Note: the PDK is modified. The flow below ran on IHP SG13G2 with a modified .lib file, in which the cells' delays, pin capacitances and power were randomly rescaled. The results are therefore not those of the original IHP SG13G2. The other PDK files (.lef, .gds, wire RC) are unchanged.

$ cat src/rtl/dbus_pkg.sv
// Shared constants for the data-bus responder: I/O register offsets and
// STATUS register bit positions.
package dbus_pkg;

    localparam int unsigned OFF_OUT_DATA = 0;
    localparam int unsigned OFF_STATUS   = 1;
    localparam int unsigned OFF_CYC_LO   = 2;
    localparam int unsigned OFF_CYC_HI   = 3;
    localparam int unsigned OFF_SCRATCH  = 4;

    localparam int unsigned ST_FULL    = 0;
    localparam int unsigned ST_EMPTY   = 1;
    localparam int unsigned ST_CNT_LSB = 4;
    localparam int unsigned ST_CNT_W   = 4;
    localparam int unsigned ST_OVF     = 15;

    localparam int unsigned CNT_W = 32;

endpackage

$ cat src/rtl/dbus_responder_sync_fifo.sv
// Output FIFO with a registered head word; a push into a full FIFO is only
// accepted when the head is popped in the same cycle.
module sync_fifo #(
    parameter int DWIDTH = 16,
    parameter int DEPTH  = 8
) (
    input  logic                       clk,
    input  logic                       rst,
    input  logic                       push,
    input  logic [DWIDTH-1:0]          push_data,
    input  logic                       pop_ready,
    output logic                       out_valid,
    output logic [DWIDTH-1:0]          out_data,
    output logic                       full,
    output logic                       empty,
    output logic [$clog2(DEPTH+1)-1:0] count,
    output logic                       drop
);

    localparam int PW = $clog2(DEPTH);
    localparam int CW = $clog2(DEPTH + 1);

    logic [DWIDTH-1:0] mem [DEPTH];
    logic [PW-1:0]     wr_ptr, rd_ptr, rd_next;
    logic [CW-1:0]     count_next;
    logic [DWIDTH-1:0] head_next;
    logic              do_push, do_pop;

    assign full  = (count == CW'(DEPTH));
    assign empty = (count == '0);

    always_comb begin
        do_pop     = out_valid && pop_ready;
        do_push    = push && (!full || do_pop);
        drop       = push && full && !do_pop;
        rd_next    = rd_ptr + PW'(do_pop);
        count_next = count + CW'(do_push) - CW'(do_pop);
        head_next  = out_data;
        // The slot being written this cycle becomes the head when the FIFO
        // would otherwise be empty, so bypass the storage array.
        if (count_next != '0)
            head_next = (do_push && wr_ptr == rd_next) ? push_data : mem[rd_next];
    end

    always_ff @(posedge clk) begin
        if (do_push)
            mem[wr_ptr] <= push_data;
    end

    always_ff @(posedge clk) begin
        if (rst) begin
            wr_ptr    <= '0;
            rd_ptr    <= '0;
            count     <= '0;
            out_valid <= 1'b0;
            out_data  <= '0;
        end else begin
            wr_ptr    <= wr_ptr + PW'(do_push);
            rd_ptr    <= rd_next;
            count     <= count_next;
            out_valid <= (count_next != '0);
            out_data  <= head_next;
        end
    end

endmodule

$ cat src/rtl/dbus_responder.sv
// Responder end of the CPU data port: RAM below IO_BASE, memory-mapped output
// FIFO, status, free-running cycle counter and scratch register above it.
module dbus_responder
    import dbus_pkg::*;
#(
    parameter int          AWIDTH     = 8,
    parameter int          DWIDTH     = 16,
    parameter int          FIFO_DEPTH = 8,
    parameter int unsigned IO_BASE    = 'hF0
) (
    input  logic              clk,
    input  logic              rst,
    input  logic              i_rd,
    input  logic [AWIDTH-1:0] i_raddr,
    input  logic              i_wr,
    input  logic [AWIDTH-1:0] i_waddr,
    input  logic [DWIDTH-1:0] i_wdata,
    output logic [DWIDTH-1:0] o_rdata,
    output logic              o_out_valid,
    output logic [DWIDTH-1:0] o_out_data,
    input  logic              i_out_ready,
    output logic              o_irq
);

    localparam logic [AWIDTH-1:0] IO_BASE_A = AWIDTH'(IO_BASE);
    localparam int                CW        = $clog2(FIFO_DEPTH + 1);

    logic [DWIDTH-1:0] ram [IO_BASE];
    logic [CNT_W-1:0]  cyc_cnt;
    logic [15:0]       cyc_hi_snap;
    logic [DWIDTH-1:0] scratch;
    logic              ovf;

    logic              r_io, w_io;
    logic [AWIDTH-1:0] roff, woff;
    logic              ram_we, push, ovf_clr, scratch_we, snap_ld;
    logic [DWIDTH-1:0] status, rd_mux;
    logic [ST_CNT_W-1:0] occ;

    logic          fifo_full, fifo_empty, fifo_drop;
    logic [CW-1:0] fifo_count;

    assign r_io = (i_raddr >= IO_BASE_A);
    assign w_io = (i_waddr >= IO_BASE_A);
    assign roff = i_raddr - IO_BASE_A;
    assign woff = i_waddr - IO_BASE_A;

    assign ram_we     = i_wr && !w_io;
    assign push       = i_wr && w_io && (woff == AWIDTH'(OFF_OUT_DATA));
    assign ovf_clr    = i_wr && w_io && (woff == AWIDTH'(OFF_STATUS)) && i_wdata[ST_OVF];
    assign scratch_we = i_wr && w_io && (woff == AWIDTH'(OFF_SCRATCH));
    assign snap_ld    = i_rd && r_io && (roff == AWIDTH'(OFF_CYC_LO));

    sync_fifo #(
        .DWIDTH (DWIDTH),
        .DEPTH  (FIFO_DEPTH)
    ) u_fifo (
        .clk       (clk),
        .rst       (rst),
        .push      (push),
        .push_data (i_wdata),
        .pop_ready (i_out_ready),
        .out_valid (o_out_valid),
        .out_data  (o_out_data),
        .full      (fifo_full),
        .empty     (fifo_empty),
        .count     (fifo_count),
        .drop      (fifo_drop)
    );

    always_comb begin
        occ = (int'(fifo_count) > 15) ? ST_CNT_W'(15) : ST_CNT_W'(fifo_count);
        status                         = '0;
        status[ST_FULL]                = fifo_full;
        status[ST_EMPTY]               = fifo_empty;
        status[ST_CNT_LSB +: ST_CNT_W] = occ;
        status[ST_OVF]                 = ovf;
    end

    // All read sources are sampled before this edge's writes land, which gives
    // read-before-write for RAM and I/O alike.
    always_comb begin
        rd_mux = '0;
        if (!r_io) begin
            rd_mux = ram[i_raddr];
        end else begin
            case (roff)
                AWIDTH'(OFF_STATUS):  rd_mux = status;
                AWIDTH'(OFF_CYC_LO):  rd_mux = DWIDTH'(cyc_cnt[15:0]);
                AWIDTH'(OFF_CYC_HI):  rd_mux = DWIDTH'(cyc_hi_snap);
                AWIDTH'(OFF_SCRATCH): rd_mux = scratch;
                default:              rd_mux = '0;
            endcase
        end
    end

    always_ff @(posedge clk) begin
        if (ram_we)
            ram[i_waddr] <= i_wdata;
    end

    always_ff @(posedge clk) begin
        if (rst) begin
            o_rdata     <= '0;
            cyc_cnt     <= '0;
            cyc_hi_snap <= '0;
            scratch     <= '0;
            ovf         <= 1'b0;
        end else begin
            cyc_cnt <= cyc_cnt + 1'b1;
            if (i_rd)
                o_rdata <= rd_mux;
            if (snap_ld)
                cyc_hi_snap <= cyc_cnt[31:16];
            if (scratch_we)
                scratch <= i_wdata;
            // A new overflow in the same cycle as a software clear wins.
            if (fifo_drop)
                ovf <= 1'b1;
            else if (ovf_clr)
                ovf <= 1'b0;
        end
    end

    assign o_irq = ovf;

endmodule
$ cat config.mk
export PLATFORM = ihp-sg13g2
export DESIGN_NAME = dbus_responder
export DESIGN_NICKNAME = d
export VERILOG_FILES = /design/src/rtl/dbus_pkg.sv /design/src/rtl/dbus_responder_sync_fifo.sv /design/src/rtl/dbus_responder.sv
export SDC_FILE = /design/constraint.sdc
export NUM_CORES = 2
export LEC_CHECK = 0
export BUFFER_PORTS_ARGS = -buffer_cell sg13g2_buf_2
export CORE_MARGIN = 25
export CORE_UTILIZATION = 63
export CTS_BUF_LIST = sg13g2_buf_2 sg13g2_buf_4 sg13g2_buf_8
export DETAILED_ROUTE_END_ITERATION = 8
export HOLD_SLACK_MARGIN = 0.1
export LIB_FILES = /design/modified/sg13g2_stdcell_typ_1p20V_25C.lib
export PLACE_DENSITY = 0.88
export SYNTH_ARGS = -nofsm -noshare
export SYNTH_HDL_FRONTEND = slang
export SYNTH_SLANG_ARGS = --single-unit
$ cat constraint.sdc
create_clock -name clk -period 1.9 [get_ports clk]
set_input_delay 0.19 -clock clk [delete_from_list [all_inputs] [get_ports clk]]
set_output_delay 0.19 -clock clk [all_outputs]
set_load 0.005 [all_outputs]
$ cat ihp-sg13g2_excerpts/config.mk
# Some lines of ihp-sg13g2/config.mk
# The design's config.mk overrides what is set with ?=.
export DONT_USE_CELLS += \
sg13g2_lgcp_1 \
sg13g2_sighold \
sg13g2_slgcp_1 \
sg13g2_dfrbp_2
export IO_PLACER_V ?= Metal2
export IO_PLACER_H ?= Metal3
export MIN_ROUTING_LAYER    ?= Metal2
export MAX_ROUTING_LAYER    ?= Metal5
$ cat ihp-sg13g2_excerpts/tech.lef
# Some lines of ihp-sg13g2/lef/sg13g2_tech.lef
LAYER Metal2
  TYPE ROUTING ;
  DIRECTION VERTICAL ;
  PITCH 0.48 ;
  WIDTH 0.20 ;
END Metal2
LAYER Metal3
  TYPE ROUTING ;
  DIRECTION HORIZONTAL ;
  PITCH 0.42 ;
  WIDTH 0.20 ;
END Metal3
LAYER Metal4
  TYPE ROUTING ;
  DIRECTION VERTICAL ;
  PITCH 0.48 ;
  WIDTH 0.20 ;
END Metal4
LAYER Metal5
  TYPE ROUTING ;
  DIRECTION HORIZONTAL ;
  PITCH 0.42 ;
  WIDTH 0.20 ;
END Metal5
# Some lines of ihp-sg13g2/lef/sg13g2_stdcell.lef
SITE CoreSite
  CLASS CORE ;
  SIZE 0.48 BY 3.78 ;
END CoreSite
$ cat ihp-sg13g2_excerpts/setRC.tcl
# Some lines of ihp-sg13g2/setRC.tcl
# kohm/um and pF/um, for estimates until the routed wires are extracted.
set_layer_rc -layer Metal2 -resistance 2.53519E-03 -capacitance 1.69121E-04
set_layer_rc -layer Metal3 -resistance 1.54329E-03 -capacitance 1.82832E-04
set_layer_rc -layer Metal4 -resistance 6.31424E-04 -capacitance 1.66454E-04
set_layer_rc -layer Metal5 -resistance 6.84051E-04 -capacitance 8.57431E-05
set_wire_rc -signal -resistance 2.07259E-03 -capacitance 1.73072E-04
set_wire_rc -clock -resistance 2.48603E-03 -capacitance 1.44812E-04
$ cat ihp-sg13g2_excerpts/modified/cells.lib
/* Modified .lib (not the original IHP SG13G2 values) */
/* An excerpt, not the whole library; the values are the modified ones that the flow read. Cells:
   for some kinds of gate, the type with the most total area after synthesis. Some cells of the
   worst setup path after layout are included. Some of that path's arcs have their delay table, with
   only the index points near the path's slews and loads. Of an arc's conditions, only those that
   set its delay on the path are kept. Further tables are examples, with their first few index
   points only. Other cells, attributes and tables are omitted. */
/* /design/modified/sg13g2_stdcell_typ_1p20V_25C.lib (modified) */
library (sg13g2_stdcell_typ_1p20V_25C) {
  delay_model : table_lookup;
  capacitive_load_unit (1,pf);
  leakage_power_unit : "1pW";
  time_unit : "1ns";
  voltage_unit : "1V";
  input_threshold_pct_fall : 50;
  input_threshold_pct_rise : 50;
  nom_voltage : 1.2;
  output_threshold_pct_fall : 50;
  output_threshold_pct_rise : 50;
  slew_lower_threshold_pct_fall : 20;
  slew_lower_threshold_pct_rise : 20;
  slew_upper_threshold_pct_fall : 80;
  slew_upper_threshold_pct_rise : 80;
  power_lut_template (POWER_7x7ds1) {
    variable_1 : input_transition_time;
    variable_2 : total_output_net_capacitance;
  }
  lu_table_template (TIMING_DELAY_7x7ds1) {
    variable_1 : input_net_transition;
    variable_2 : total_output_net_capacitance;
  }
  power_lut_template (passive_POWER_7x1ds1) {
    variable_1 : input_transition_time;
  }
  cell (sg13g2_a21oi_1) {
    area : 9.072;
    cell_leakage_power : 100.74;
    pin (Y) {
      direction : "output";
      function : "!((A1*A2)+B1)";
    }
    pin (A1) {
      direction : "input";
      capacitance : 0.00244128;
    }
    pin (A2) {
      direction : "input";
      capacitance : 0.00247009;
    }
    pin (B1) {
      direction : "input";
      capacitance : 0.00233141;
    }
  }
  cell (sg13g2_a221oi_1) {
    area : 14.5152;
    pin (Y) {
      direction : "output";
      function : "!((A1*A2)+(B1*B2)+C1)";
      timing () {
        related_pin : "C1";
        timing_sense : negative_unate;
        timing_type : combinational;
        when : "(!A1 * !A2 * B1 * !B2)";
        cell_rise (TIMING_DELAY_7x7ds1) {
          index_1 ("0.0966, 0.174, 0.3294");
          index_2 ("0.039, 0.0648");
          values ( \
            "0.288357, 0.433604", \
            "0.31296, 0.457752", \
            "0.36457, 0.510679" \
          );
        }
      }
    }
    pin (A1) {
      direction : "input";
      capacitance : 0.00240291;
    }
    pin (A2) {
      direction : "input";
      capacitance : 0.002432;
    }
    pin (B1) {
      direction : "input";
      capacitance : 0.00236887;
    }
    pin (B2) {
      direction : "input";
      capacitance : 0.00244668;
    }
    pin (C1) {
      direction : "input";
      capacitance : 0.00231328;
    }
  }
  cell (sg13g2_and2_1) {
    area : 9.072;
    cell_leakage_power : 138.986;
    pin (X) {
      direction : "output";
      function : "(A*B)";
    }
    pin (A) {
      direction : "input";
      capacitance : 0.00246628;
    }
    pin (B) {
      direction : "input";
      capacitance : 0.00246004;
    }
  }
  cell (sg13g2_and4_1) {
    area : 14.5152;
    pin (X) {
      direction : "output";
      function : "(A*B*C*D)";
      timing () {
        related_pin : "D";
        timing_sense : positive_unate;
        timing_type : combinational;
        cell_fall (TIMING_DELAY_7x7ds1) {
          index_1 ("0.0966, 0.174, 0.3294");
          index_2 ("0.0234, 0.039");
          values ( \
            "0.0966224, 0.116228", \
            "0.112925, 0.132507", \
            "0.13751, 0.157127" \
          );
        }
      }
    }
    pin (A) {
      direction : "input";
      capacitance : 0.00229868;
    }
    pin (B) {
      direction : "input";
      capacitance : 0.00242092;
    }
    pin (C) {
      direction : "input";
      capacitance : 0.00241645;
    }
    pin (D) {
      direction : "input";
      capacitance : 0.00242418;
    }
  }
  cell (sg13g2_buf_1) {
    area : 7.2576;
    pin (X) {
      direction : "output";
      function : "A";
      timing () {
        related_pin : "A";
        timing_sense : positive_unate;
        timing_type : combinational;
        cell_fall (TIMING_DELAY_7x7ds1) {
          index_1 ("0.0186, 0.0966, 0.174, 0.3294");
          index_2 ("0.001, 0.0234, 0.039, 0.0648");
          values ( \
            "0.0537523, 0.110049, 0.145629, 0.204171", \
            "0.0871909, 0.144979, 0.180627, 0.239216", \
            "0.107529, 0.166733, 0.202492, 0.261237", \
            "0.13538, 0.198481, 0.234143, 0.292953" \
          );
        }
      }
    }
    pin (A) {
      direction : "input";
      capacitance : 0.0026029;
    }
  }
  cell (sg13g2_buf_2) {
    area : 9.072;
    pin (X) {
      direction : "output";
      function : "A";
      timing () {
        related_pin : "A";
        timing_sense : positive_unate;
        timing_type : combinational;
        cell_fall (TIMING_DELAY_7x7ds1) {
          index_1 ("0.0186, 0.0966");
          index_2 ("0.078, 0.1296");
          values ( \
            "0.16086, 0.219489", \
            "0.199279, 0.257872" \
          );
        }
      }
    }
    pin (A) {
      direction : "input";
      capacitance : 0.00301215;
    }
  }
  cell (sg13g2_buf_4) {
    area : 14.5152;
    cell_leakage_power : 199.039;
    pin (X) {
      direction : "output";
      function : "A";
      internal_power () {
        related_pin : "A";
        rise_power (POWER_7x7ds1) {
          index_1 ("0.0186, 0.0966, 0.174");
          index_2 ("0.001, 0.0936");
          values ( \
            "0.0331862, 0.0364626", \
            "0.0327, 0.034985", \
            "0.0332106, 0.0345177" \
          );
        }
      }
    }
    pin (A) {
      direction : "input";
      capacitance : 0.00425747;
    }
  }
  cell (sg13g2_dfrbpq_1) {
    area : 48.9888;
    cell_leakage_power : 622.83;
    pin (Q) {
      direction : "output";
      function : "IQ";
      timing () {
        related_pin : "CLK";
        timing_sense : non_unate;
        timing_type : rising_edge;
        cell_rise (TIMING_DELAY_7x7ds1) {
          index_1 ("0.0186, 0.0966, 0.174");
          index_2 ("0.001, 0.0234, 0.039");
          values ( \
            "0.101603, 0.144011, 0.172167", \
            "0.126024, 0.168806, 0.197037", \
            "0.142709, 0.185413, 0.213636" \
          );
        }
      }
    }
    pin (CLK) {
      direction : "input";
      capacitance : 0.00238192;
      internal_power () {
        rise_power (passive_POWER_7x1ds1) {
          index_1 ("0.0186, 0.0966, 0.174");
          values ( \
            "0.0118201, 0.0114067, 0.011435" \
          );
        }
      }
    }
    pin (D) {
      direction : "input";
      capacitance : 0.00122087;
    }
    pin (RESET_B) {
      direction : "input";
      capacitance : 0.00437453;
    }
    ff (IQ,IQN) {
      clear : "RESET_B'";
      clocked_on : "CLK";
      next_state : "D";
    }
  }
  cell (sg13g2_dlygate4sd3_1) {
    area : 16.3296;
    pin (X) {
      direction : "output";
      function : "A";
      timing () {
        related_pin : "A";
        timing_sense : positive_unate;
        timing_type : combinational;
        cell_fall (TIMING_DELAY_7x7ds1) {
          index_1 ("0.0186, 0.0966, 0.174");
          index_2 ("0.001, 0.0234, 0.039, 0.0648");
          values ( \
            "0.366109, 0.445793, 0.486057, 0.547574", \
            "0.410117, 0.489776, 0.529513, 0.591444", \
            "0.446982, 0.526707, 0.567036, 0.628421" \
          );
        }
      }
    }
    pin (A) {
      direction : "input";
      capacitance : 0.00172701;
    }
  }
  cell (sg13g2_inv_1) {
    area : 5.4432;
    cell_leakage_power : 68.6735;
    pin (Y) {
      direction : "output";
      function : "!(A)";
      timing () {
        related_pin : "A";
        timing_sense : negative_unate;
        timing_type : combinational;
        cell_rise (TIMING_DELAY_7x7ds1) {
          index_1 ("0.0186, 0.0966, 0.174");
          index_2 ("0.001, 0.0234");
          values ( \
            "0.0154235, 0.0636727", \
            "0.0298751, 0.0955342", \
            "0.0370945, 0.120773" \
          );
        }
      }
    }
    pin (A) {
      direction : "input";
      capacitance : 0.00246601;
    }
  }
  cell (sg13g2_mux2_1) {
    area : 18.144;
    cell_leakage_power : 231.559;
    pin (X) {
      direction : "output";
      function : "(!S*A0)+(S*A1)";
      timing () {
        related_pin : "A0";
        timing_sense : positive_unate;
        timing_type : combinational;
        cell_rise (TIMING_DELAY_7x7ds1) {
          index_1 ("0.0186, 0.0966, 0.174");
          index_2 ("0.001, 0.0234");
          values ( \
            "0.0575442, 0.108982", \
            "0.0834113, 0.135091", \
            "0.101014, 0.153344" \
          );
        }
      }
      internal_power () {
        related_pin : "S";
        rise_power (POWER_7x7ds1) {
          index_1 ("0.0186, 0.0966, 0.174");
          index_2 ("0.001, 0.0234");
          values ( \
            "0.012889, 0.0134295", \
            "0.0127593, 0.0132724", \
            "0.012715, 0.0131275" \
          );
        }
      }
    }
    pin (A0) {
      direction : "input";
      capacitance : 0.00300299;
    }
    pin (A1) {
      direction : "input";
      capacitance : 0.00311538;
    }
    pin (S) {
      direction : "input";
      capacitance : 0.00545433;
    }
  }
  cell (sg13g2_nand2_1) {
    area : 7.2576;
    cell_leakage_power : 99.1196;
    pin (Y) {
      direction : "output";
      function : "!(A*B)";
      timing () {
        related_pin : "B";
        timing_sense : negative_unate;
        timing_type : combinational;
        cell_fall (TIMING_DELAY_7x7ds1) {
          index_1 ("0.0966, 0.174");
          index_2 ("0.001, 0.0234, 0.039");
          values ( \
            "0.0543219, 0.150205, 0.20887", \
            "0.0673138, 0.178687, 0.240242" \
          );
        }
      }
    }
    pin (A) {
      direction : "input";
      capacitance : 0.00279935;
    }
    pin (B) {
      direction : "input";
      capacitance : 0.00288878;
    }
  }
  cell (sg13g2_nor2_1) {
    area : 7.2576;
    cell_leakage_power : 72.9727;
    pin (Y) {
      direction : "output";
      function : "!(A+B)";
      timing () {
        related_pin : "A";
        timing_sense : negative_unate;
        timing_type : combinational;
        cell_rise (TIMING_DELAY_7x7ds1) {
          index_1 ("0.0186, 0.0966, 0.174");
          index_2 ("0.001, 0.0234");
          values ( \
            "0.0390115, 0.160813", \
            "0.0610179, 0.189757", \
            "0.0729752, 0.215012" \
          );
        }
      }
    }
    pin (A) {
      direction : "input";
      capacitance : 0.00231092;
    }
    pin (B) {
      direction : "input";
      capacitance : 0.00221849;
    }
  }
  cell (sg13g2_o21ai_1) {
    area : 9.072;
    cell_leakage_power : 111.443;
    pin (Y) {
      direction : "output";
      function : "!((A1+A2)*B1)";
      timing () {
        related_pin : "A1";
        timing_sense : negative_unate;
        timing_type : combinational;
        cell_rise (TIMING_DELAY_7x7ds1) {
          index_1 ("0.0186, 0.0966");
          index_2 ("0.001, 0.0234, 0.039");
          values ( \
            "0.0521364, 0.174429, 0.258168", \
            "0.0743717, 0.199705, 0.283664" \
          );
        }
      }
    }
    pin (A1) {
      direction : "input";
      capacitance : 0.00370871;
    }
    pin (A2) {
      direction : "input";
      capacitance : 0.00367466;
    }
    pin (B1) {
      direction : "input";
      capacitance : 0.00353059;
    }
  }
  cell (sg13g2_or2_1) {
    area : 9.072;
    cell_leakage_power : 110.299;
    pin (X) {
      direction : "output";
      function : "(A+B)";
      timing () {
        related_pin : "A";
        timing_sense : positive_unate;
        timing_type : combinational;
        cell_rise (TIMING_DELAY_7x7ds1) {
          index_1 ("0.0186, 0.0966, 0.174");
          index_2 ("0.001, 0.0234, 0.039");
          values ( \
            "0.0326927, 0.0709578, 0.0961489", \
            "0.0542476, 0.0928162, 0.118038", \
            "0.0681483, 0.107221, 0.132419" \
          );
        }
      }
    }
    pin (A) {
      direction : "input";
      capacitance : 0.00283906;
    }
    pin (B) {
      direction : "input";
      capacitance : 0.00264169;
    }
  }
  cell (sg13g2_tiehi) {
    area : 7.2576;
    cell_leakage_power : 42.9689;
    pin (L_HI) {
      direction : "output";
      function : "1";
    }
  }
  cell (sg13g2_xor2_1) {
    area : 14.5152;
    cell_leakage_power : 197.754;
    pin (X) {
      direction : "output";
      function : "(A^B)";
      timing () {
        related_pin : "A";
        timing_sense : non_unate;
        timing_type : combinational;
        cell_rise (TIMING_DELAY_7x7ds1) {
          index_1 ("0.0186, 0.0966, 0.174");
          index_2 ("0.001, 0.0234, 0.039");
          values ( \
            "0.0346485, 0.112494, 0.165809", \
            "0.0515304, 0.132023, 0.185512", \
            "0.0618615, 0.148462, 0.202399" \
          );
        }
      }
    }
    pin (A) {
      direction : "input";
      capacitance : 0.00453876;
    }
    pin (B) {
      direction : "input";
      capacitance : 0.00405713;
    }
  }
}
# results with the modified .lib
After elaboration in Yosys (flattened, before gate mapping)
Memories as Yosys holds them, arrays and structs flattened. A register that Yosys moved wholly into a read port is not among the register bits.
Index checks and enable logic that the tools add are counted.
- output and inout port bits: 34
- memories kept: 2
- logic and storage cells: 55
- bits in registers: 92
- input bits: 37
- memory bits (writable): 3968
- equal/unequal tests: 7
- multiplexer cells: 8
- add/subtract/negate cells: 7
- magnitude comparators: 2
- reductions and logical operators: 20
- memories (memory ; depth ; width ; read ports ; clocked after memory_dff ; write ports ; line ; RTL):
    ram ; 240 ; 16 ; 1 ; 0 ; 1 ; dbus_responder.sv:28 ; logic [DWIDTH-1:0] ram [IO_BASE];
    u_fifo.mem ; 8 ; 16 ; 1 ; 1 ; 1 ; dbus_responder_sync_fifo.sv:23 ; logic [DWIDTH-1:0] mem [DEPTH];
- operator list (operator ; count):
    case mux 16 bit (4 select lines) ; 1
    adder 32 x 1 -> 32 bit, second input constant ; 1
    equality test 8 x 1 -> 1 bit, second input constant ; 2
    equality test 8 x 2 -> 1 bit, second input constant ; 2
    equality test 8 x 3 -> 1 bit, second input constant ; 2
    >= comparator 8 bit, second input constant ; 2
    two-way mux 16 bit ; 1
    subtractor 8 bit, second input constant ; 2
    logical AND 1 bit ; 12
    logical NOT 8 bit ; 1
    adder 3 x 1 -> 3 bit ; 2
    two-way mux 1 bit ; 6
    adder 4 x 1 -> 4 bit ; 1
    equality test 4 bit, second input constant ; 1
    logical NOT 4 bit ; 1
    nonzero test 4 bit ; 1
    subtractor 4 x 1 -> 4 bit ; 1
    logical NOT 1 bit ; 3
    nonzero test 2 bit ; 1
    logical OR 1 bit ; 1

Logic depth before layout (Yosys ltp)
- depth after elaboration: 7
- depth in mapped cells: 14
- gate-level depth less buffers: 7

By module
From an unflattened synthesis, not the netlist that was laid out.
- cells, all modules: 12877
- area total of the unflattened synthesis: 347425.8 µm²
- by module, submodules not included (module ; cells an instance ; instances ; area each (µm²) ; seq. area each (µm²)):
    dbus_responder ; 12098 ; 1 ; 332024.0 ; 192085.1
    sync_fifo ; 779 ; 1 ; 15401.8 ; 7593.3

Worst setup path before layout
Ideal clock, no wire load.
- kind: input -> register
- from: in i_waddr[1]
- to: mem u_fifo.mem[3][10]
- data required time: 1.823 ns
- arrival: 1.327 ns
- stages: 14
- setup slack: 0.496 ns
- path buffers: 7
- setup time: 0.077 ns
- cells stage by stage: buf_8 -> or4_1 -> buf_8 -> nor3_2 -> buf_8 -> nand2_2 -> buf_8 -> nor2_2 -> buf_8 -> nand2_2 -> nor2_2 -> buf_8 -> buf_16 -> mux2_1
- cells in the longest elaborated chain, start to end: 6
- elaborated cells on any way between the ends: 8
- classes of those cells: add/sub (1); order compare (1); mux (2); reduce/logical (4)
- ends and longest elaborated chain (item ; line ; RTL):
    start: declaration ; dbus_responder.sv:16 ; input logic [AWIDTH-1:0] i_waddr,
    subtractor 8 bit or >= comparator 8 bit (tied branches) ; dbus_responder.sv:46, dbus_responder.sv:44 ;
    logical NOT 8 bit or logical AND 1 bit (tied branches) ; dbus_responder.sv:49 ; assign push = i_wr && w_io && (woff == AWIDTH'(OFF_OUT_DATA));
    logical AND 1 bit (*) ; dbus_responder.sv:49 ;
    logical AND 1 bit (*) ; dbus_responder_sync_fifo.sv:34 ; do_push = push && (!full || do_pop);
    two-way mux 1 bit (*) ; dbus_responder_sync_fifo.sv:46 ; if (do_push)
    two-way mux 1 bit (implied by the code) (*) ; dbus_responder_sync_fifo.sv:47 ; mem[wr_ptr] <= push_data;
    end: declaration ; dbus_responder_sync_fifo.sv:23 ;
Mark *: on every way between the ends. The rest lies on a longest branch, timed or not.

Worst setup path in the final report
- from: in i_raddr[7]
- to: reg o_rdata[7]
- cells in the longest elaborated chain, start to end: 4
- elaborated cells on any way between the ends: 9
- classes of those cells: add/sub (1); order compare (1); eq/ne (4); mux (2); memory (1)
- ends and longest elaborated chain (item ; line ; RTL):
    start: declaration ; dbus_responder.sv:14 ; input logic [AWIDTH-1:0] i_raddr,
    subtractor 8 bit ; dbus_responder.sv:45 ; assign roff = i_raddr - IO_BASE_A;
    equality test 8 x 3 -> 1 bit, or another cell as far along ; dbus_responder.sv:87 ; case (roff)
    case mux 16 bit (4 select lines) ; dbus_responder.sv:87 ;
    two-way mux 16 bit (*) ; dbus_responder.sv:84 ; if (!r_io) begin
    end signal: assignment ; dbus_responder.sv:112 ; o_rdata <= rd_mux;
    end: declaration ; dbus_responder.sv:18 ; output logic [DWIDTH-1:0] o_rdata,
Marked as above.
A chain may end at the register's enable or synchronous reset.

Cells and area after synthesis, for the excerpt's cell types
- instances and area (library cell ; count ; area of all instances (µm²)):
    dfrbpq_1 ; 4076 ; 199678.3
    mux2_1 ; 4144 ; 75188.7
    buf_4 ; 538 ; 7809.2
    buf_1 ; 551 ; 3998.9
    buf_2 ; 326 ; 2957.5
    nor2_1 ; 353 ; 2561.9
    nand2_1 ; 262 ; 1901.5
    a21oi_1 ; 150 ; 1360.8
    o21ai_1 ; 119 ; 1079.6
    a221oi_1 ; 65 ; 943.5
    xor2_1 ; 24 ; 348.4
    and2_1 ; 30 ; 272.2
    or2_1 ; 21 ; 190.5
    inv_1 ; 33 ; 179.6
    and4_1 ; 6 ; 87.1
    tiehi ; 1 ; 7.3
    other types (20) ; 1649 ; 48256.7
    total ; 12348 ; 346821.7

Cell delays on the worst setup path of the routed design
With extracted wires. A load is pins plus wire; the timer also models wire resistance, so a delay can differ from the table's value at that load.
- kind: input -> register
- arrival at the input port: 0.1900 ns
- arcs (library cell ; pins ; transitions ; wire delay to the input (ns) ; input slew (ns) ; fanout ; load (pF) ; cell delay (ns)):
    dlygate4sd3_1 ; A to X ; fall to fall ; 0.0002 ; 0.0004 ; 1 ; 0.0194 ; 0.4212
    buf_2 ; A to X ; fall to fall ; 0.0005 ; 0.0918 ; 6 ; 0.0799 ; 0.1956
    buf_1 ; A to X ; fall to fall ; 0.0067 ; 0.1340 ; 6 ; 0.0608 ; 0.2393
    and4_1 ; D to X ; fall to fall ; 0.0004 ; 0.1965 ; 4 ; 0.0236 ; 0.1166
    dlygate4sd3_1 ; A to X ; fall to fall ; 0.0002 ; 0.0459 ; 4 ; 0.0328 ; 0.4852
    buf_1 ; A to X ; fall to fall ; 0.0003 ; 0.1272 ; 3 ; 0.0210 ; 0.1470
    and3_1 ; C to X ; fall to fall ; 0.0001 ; 0.0761 ; 3 ; 0.0216 ; 0.0834
    a22oi_1 ; B1 to Y ; fall to rise ; 0.0002 ; 0.0426 ; 1 ; 0.0172 ; 0.1256
    nand2_1 ; B to Y ; rise to fall ; 0.0004 ; 0.1359 ; 1 ; 0.0317 ; 0.1957
    a221oi_1 ; C1 to Y ; fall to rise ; 0.0016 ; 0.1746 ; 1 ; 0.0548 ; 0.3998
    a21oi_1 ; A1 to Y ; rise to fall ; 0.0036 ; 0.5590 ; 1 ; 0.0057 ; 0.1383
- arrival: 2.7520 ns
- data required time: 2.4739 ns
- setup slack: -0.2780 ns

# results with the modified .lib
==> results.yml <==
outcome:
  status: "complete, but fails checks"
  violations: "fanout limit, setup timing"
synth:
  ys_ff_latch: 4076
  yosysWarnings: 1
  yosysSeqAreaShare_pct: 57.6
  synth-main-ff-cell: "dfrbpq_1"
  syn_area_per_cell_um2: 28.1
  synth_area_mm2: 0.347
  synth_cell_types: 36
  synthCells: 12300
grt:
  gr-total-overflow: 0
  grt_start_max_net_pins: 17
  grt_usage_pct: 15.6
  grt_pass1_vias: 124000
  grt_pass1_wl_mm: 1100
  antenna_found_initial: 21
min_path:
  hold_depth: 2
  hold_class: "reg -> reg"
clocking:
  cts_made_buffers: 707
  cts_sinks: 4076
  htree_num_levels: 7
  clk_latency_ns: 0.67
  cts_tree: "done"
  cts_buffer_depth: 5
  root_buffer: "buf_8"
  clkSlewWorstSetupHoldPaths_ns: 0.03
final_layout:
  final_area_mm2: 0.408
  nNetsFinal: 18300
  post-route-util_pct: 74.8
  finalNonFillerCells: 18300
  drive_above_1_share_pct: 11.1
  area_growth_pct: 17.8
placement:
  gp_congestion: 0.537
  place_area_mm2: 0.391
  dpl.cell_count: 17500
  portBuffers: 70
  preCtsSetupSlack_ns: -0.936
  dp_hpwl_mm: 590
critical_path:
  required_ns: 2.47
  path_max_fanout: 6
  crit_path_start_kind: "input pin"
  crit_arrival_ns: 2.75
  end_kind: "flop"
  crit_type: "in -> reg"
  ff2ff_path_depth: 10
die:
  tap-cell-count: 0
  io_pins: 71
  initial_core_util_pct: 63.5
  core_area_mm2: 0.546
  die_y_um: 792
  die_w_um: 792
  rows: 195
  fp.dieArea_mm2: 0.627
sta:
  fmax_mhz: 459
  fanout_violations: 5
  slew_viol_final: 0
  fin_ws_ns: -0.278
  finalClockSkew_ns: 0.0302
  timing.final.crit_share_pct: 115
  layout_min_cycle_time_ns: 2.18
  hold_violations: 0
  slew-limit-headroom_pct: 72.8
  setup_viol: 164
  tightest_slew_ns: 0.681
route:
  drc: 0
  wl_per_cell_um: 42.7
  wl_mm: 782
  via_per_inst: 6.63
  antenna_left: 0
  drt_iter0_markers: 9320
  dr.pass1.iters: 9
  route.vias.total: 121000
power_and_ir_drop:
  p_switching_mw: 29.6
  total_power_mw: 221
  combPwrFrac_pct: 7.5
  sw_frac_of_total_pct: 13.4
  pwr-share-clk_pct: 32.9
  vdd_ir_drop_max_mv: 9.20
  share_seq_of_total_power_pct: 59.6
  p_leak_nw: 9800
  p_int_mw: 191
  cellPowerDensity_mw_per_mm2: 541
job:
  cap_violations: 0
## power by group through the flow
stage	logic (mW)	registers, mW	clock network (mW)
floorplan	11.4	132	0
global placement	15.7	133	0
detailed placement	15.9	133	0
CTS	16.1	132	72.0
global route	17.3	132	75.3
finish	16.6	132	72.6
## layout by cell type (no fill, tap or decap), types with 44 or more instances in the layout
cell type,instances
a221oi_1,65
nand2b_1,83
nand2_1,258
nor2_1,353
dlygate4sd3_1,60
buf_4,277
a21oi_1,150
nand3_1,67
mux2_1,4144
buf_1,1303
dfrbpq_1,4076
mux4_1,1074
buf_16,68
nand4_1,44
a22oi_1,120
buf_8,1120
nor3_1,49
o21ai_1,119
tiehi,4076
buf_2,559
## Yosys cell counts, types with 25 or more instances
master | instances | area (um2)
mux4_1 | 1074 | 40900
nor2_1 | 353 | 2560
nand2b_1 | 83 | 753
nor2b_1 | 25 | 227
a221oi_1 | 65 | 943
nor3_1 | 49 | 445
nand2_1 | 262 | 1900
nor4_1 | 27 | 294
dfrbpq_1 | 4076 | 200000
a21oi_1 | 150 | 1360
inv_1 | 33 | 180
o21ai_1 | 119 | 1080
buf_2 | 326 | 2960
nand4_1 | 44 | 479
buf_1 | 551 | 4000
a22oi_1 | 120 | 1300
buf_4 | 538 | 7810
nand3_1 | 67 | 608
and2_1 | 30 | 272
buf_8 | 86 | 2030
mux2_1 | 4144 | 75200
## worst max-delay path, stage by stage
cell and delay, ns:
dlygate4sd3_1 0.42, buf_2 0.20, buf_1 0.24, and4_1 0.12, dlygate4sd3_1 0.49, buf_1 0.15
and3_1 0.08, a22oi_1 0.13, nand2_1 0.20, a221oi_1 0.40, a21oi_1 0.14
## registers in the layout (all words and copies together) (netlist names)
register	flops
cyc_cnt	32
cyc_hi_snap	16
o_irq	1
o_rdata	16
ram	3840
scratch	16
u_fifo.count	4
u_fifo.mem	128
u_fifo.out_data	16
u_fifo.out_valid	1
u_fifo.rd_ptr	3
u_fifo.wr_ptr	3
## cells by family (layout without fill, tap and decap cells)
family,Yosys count,after routing,synth area share (%)
flip-flops,4076,4076,57.6
AND/OR/NAND/NOR,1004,1004,2.41
multiplexers,5218,5218,33.5
XOR/XNOR,44,44,0.184
AO/OA/AOI/OAI,466,466,1.39
other,1,4085,0.00209
buffers and inverters,1539,3423,4.96
## final timing paths
check                                          from                  end  slack, ns
worst min register to register  u_fifo.out_data[10]  u_fifo.out_data[10]       0.20
worst max register to register     u_fifo.out_valid     u_fifo.mem[2][0]       0.07
worst min-delay path            u_fifo.out_data[10]  u_fifo.out_data[10]       0.20
worst max-delay path                     i_raddr[7]           o_rdata[7]      -0.28
## cell type report
| class | count | area [um2] |
|---|---|---|
| Antenna cell | 9 | 49.0 |
| Timing Repair Buffer | 2678 | 32300 |
| Multi-Input combinational cell | 6732 | 130000 |
| Sequential cell | 4076 | 200000 |
| Clock inverter | 3 | 18.1 |
| Fill cell | 19200 | 138000 |
| Inverter | 33 | 180 |
| Clock buffer | 709 | 16700 |
| Tie cell | 4076 | 29600 |
## per-layer routing
layer,up-vias,wire length [um],global-route usage (%)
Metal1,57700,-,-
Metal2,58500,385000,36.9
Metal3,5031,343000,25.1
Metal4,201,50600,1.45
Metal5,-,3570,0.142
## per-stage QoR
| step | setup TNS (ns) | hold slack (ns) |
|---|---|---|
| after floorplan | 0 | 0.184 |
| after global placement | -17.47 | 0.192 |
| after detailed placement | -23.19 | 0.194 |
| after CTS | 0 | 0.103 |
| after global routing | -0.112 | 0.104 |
| final | -15.47 | 0.200 |
## what timing repair did
item | CTS | global route
gates resized for setup | 1 | 9
endpoints found under the hold margin | 1215 | 10
setup buffers | 0 | 4
hold buffers | 55 | 5
setup endpoints to repair | 4 | 59
pin swaps | 0 | 3
(Power assumes the default switching activity.)
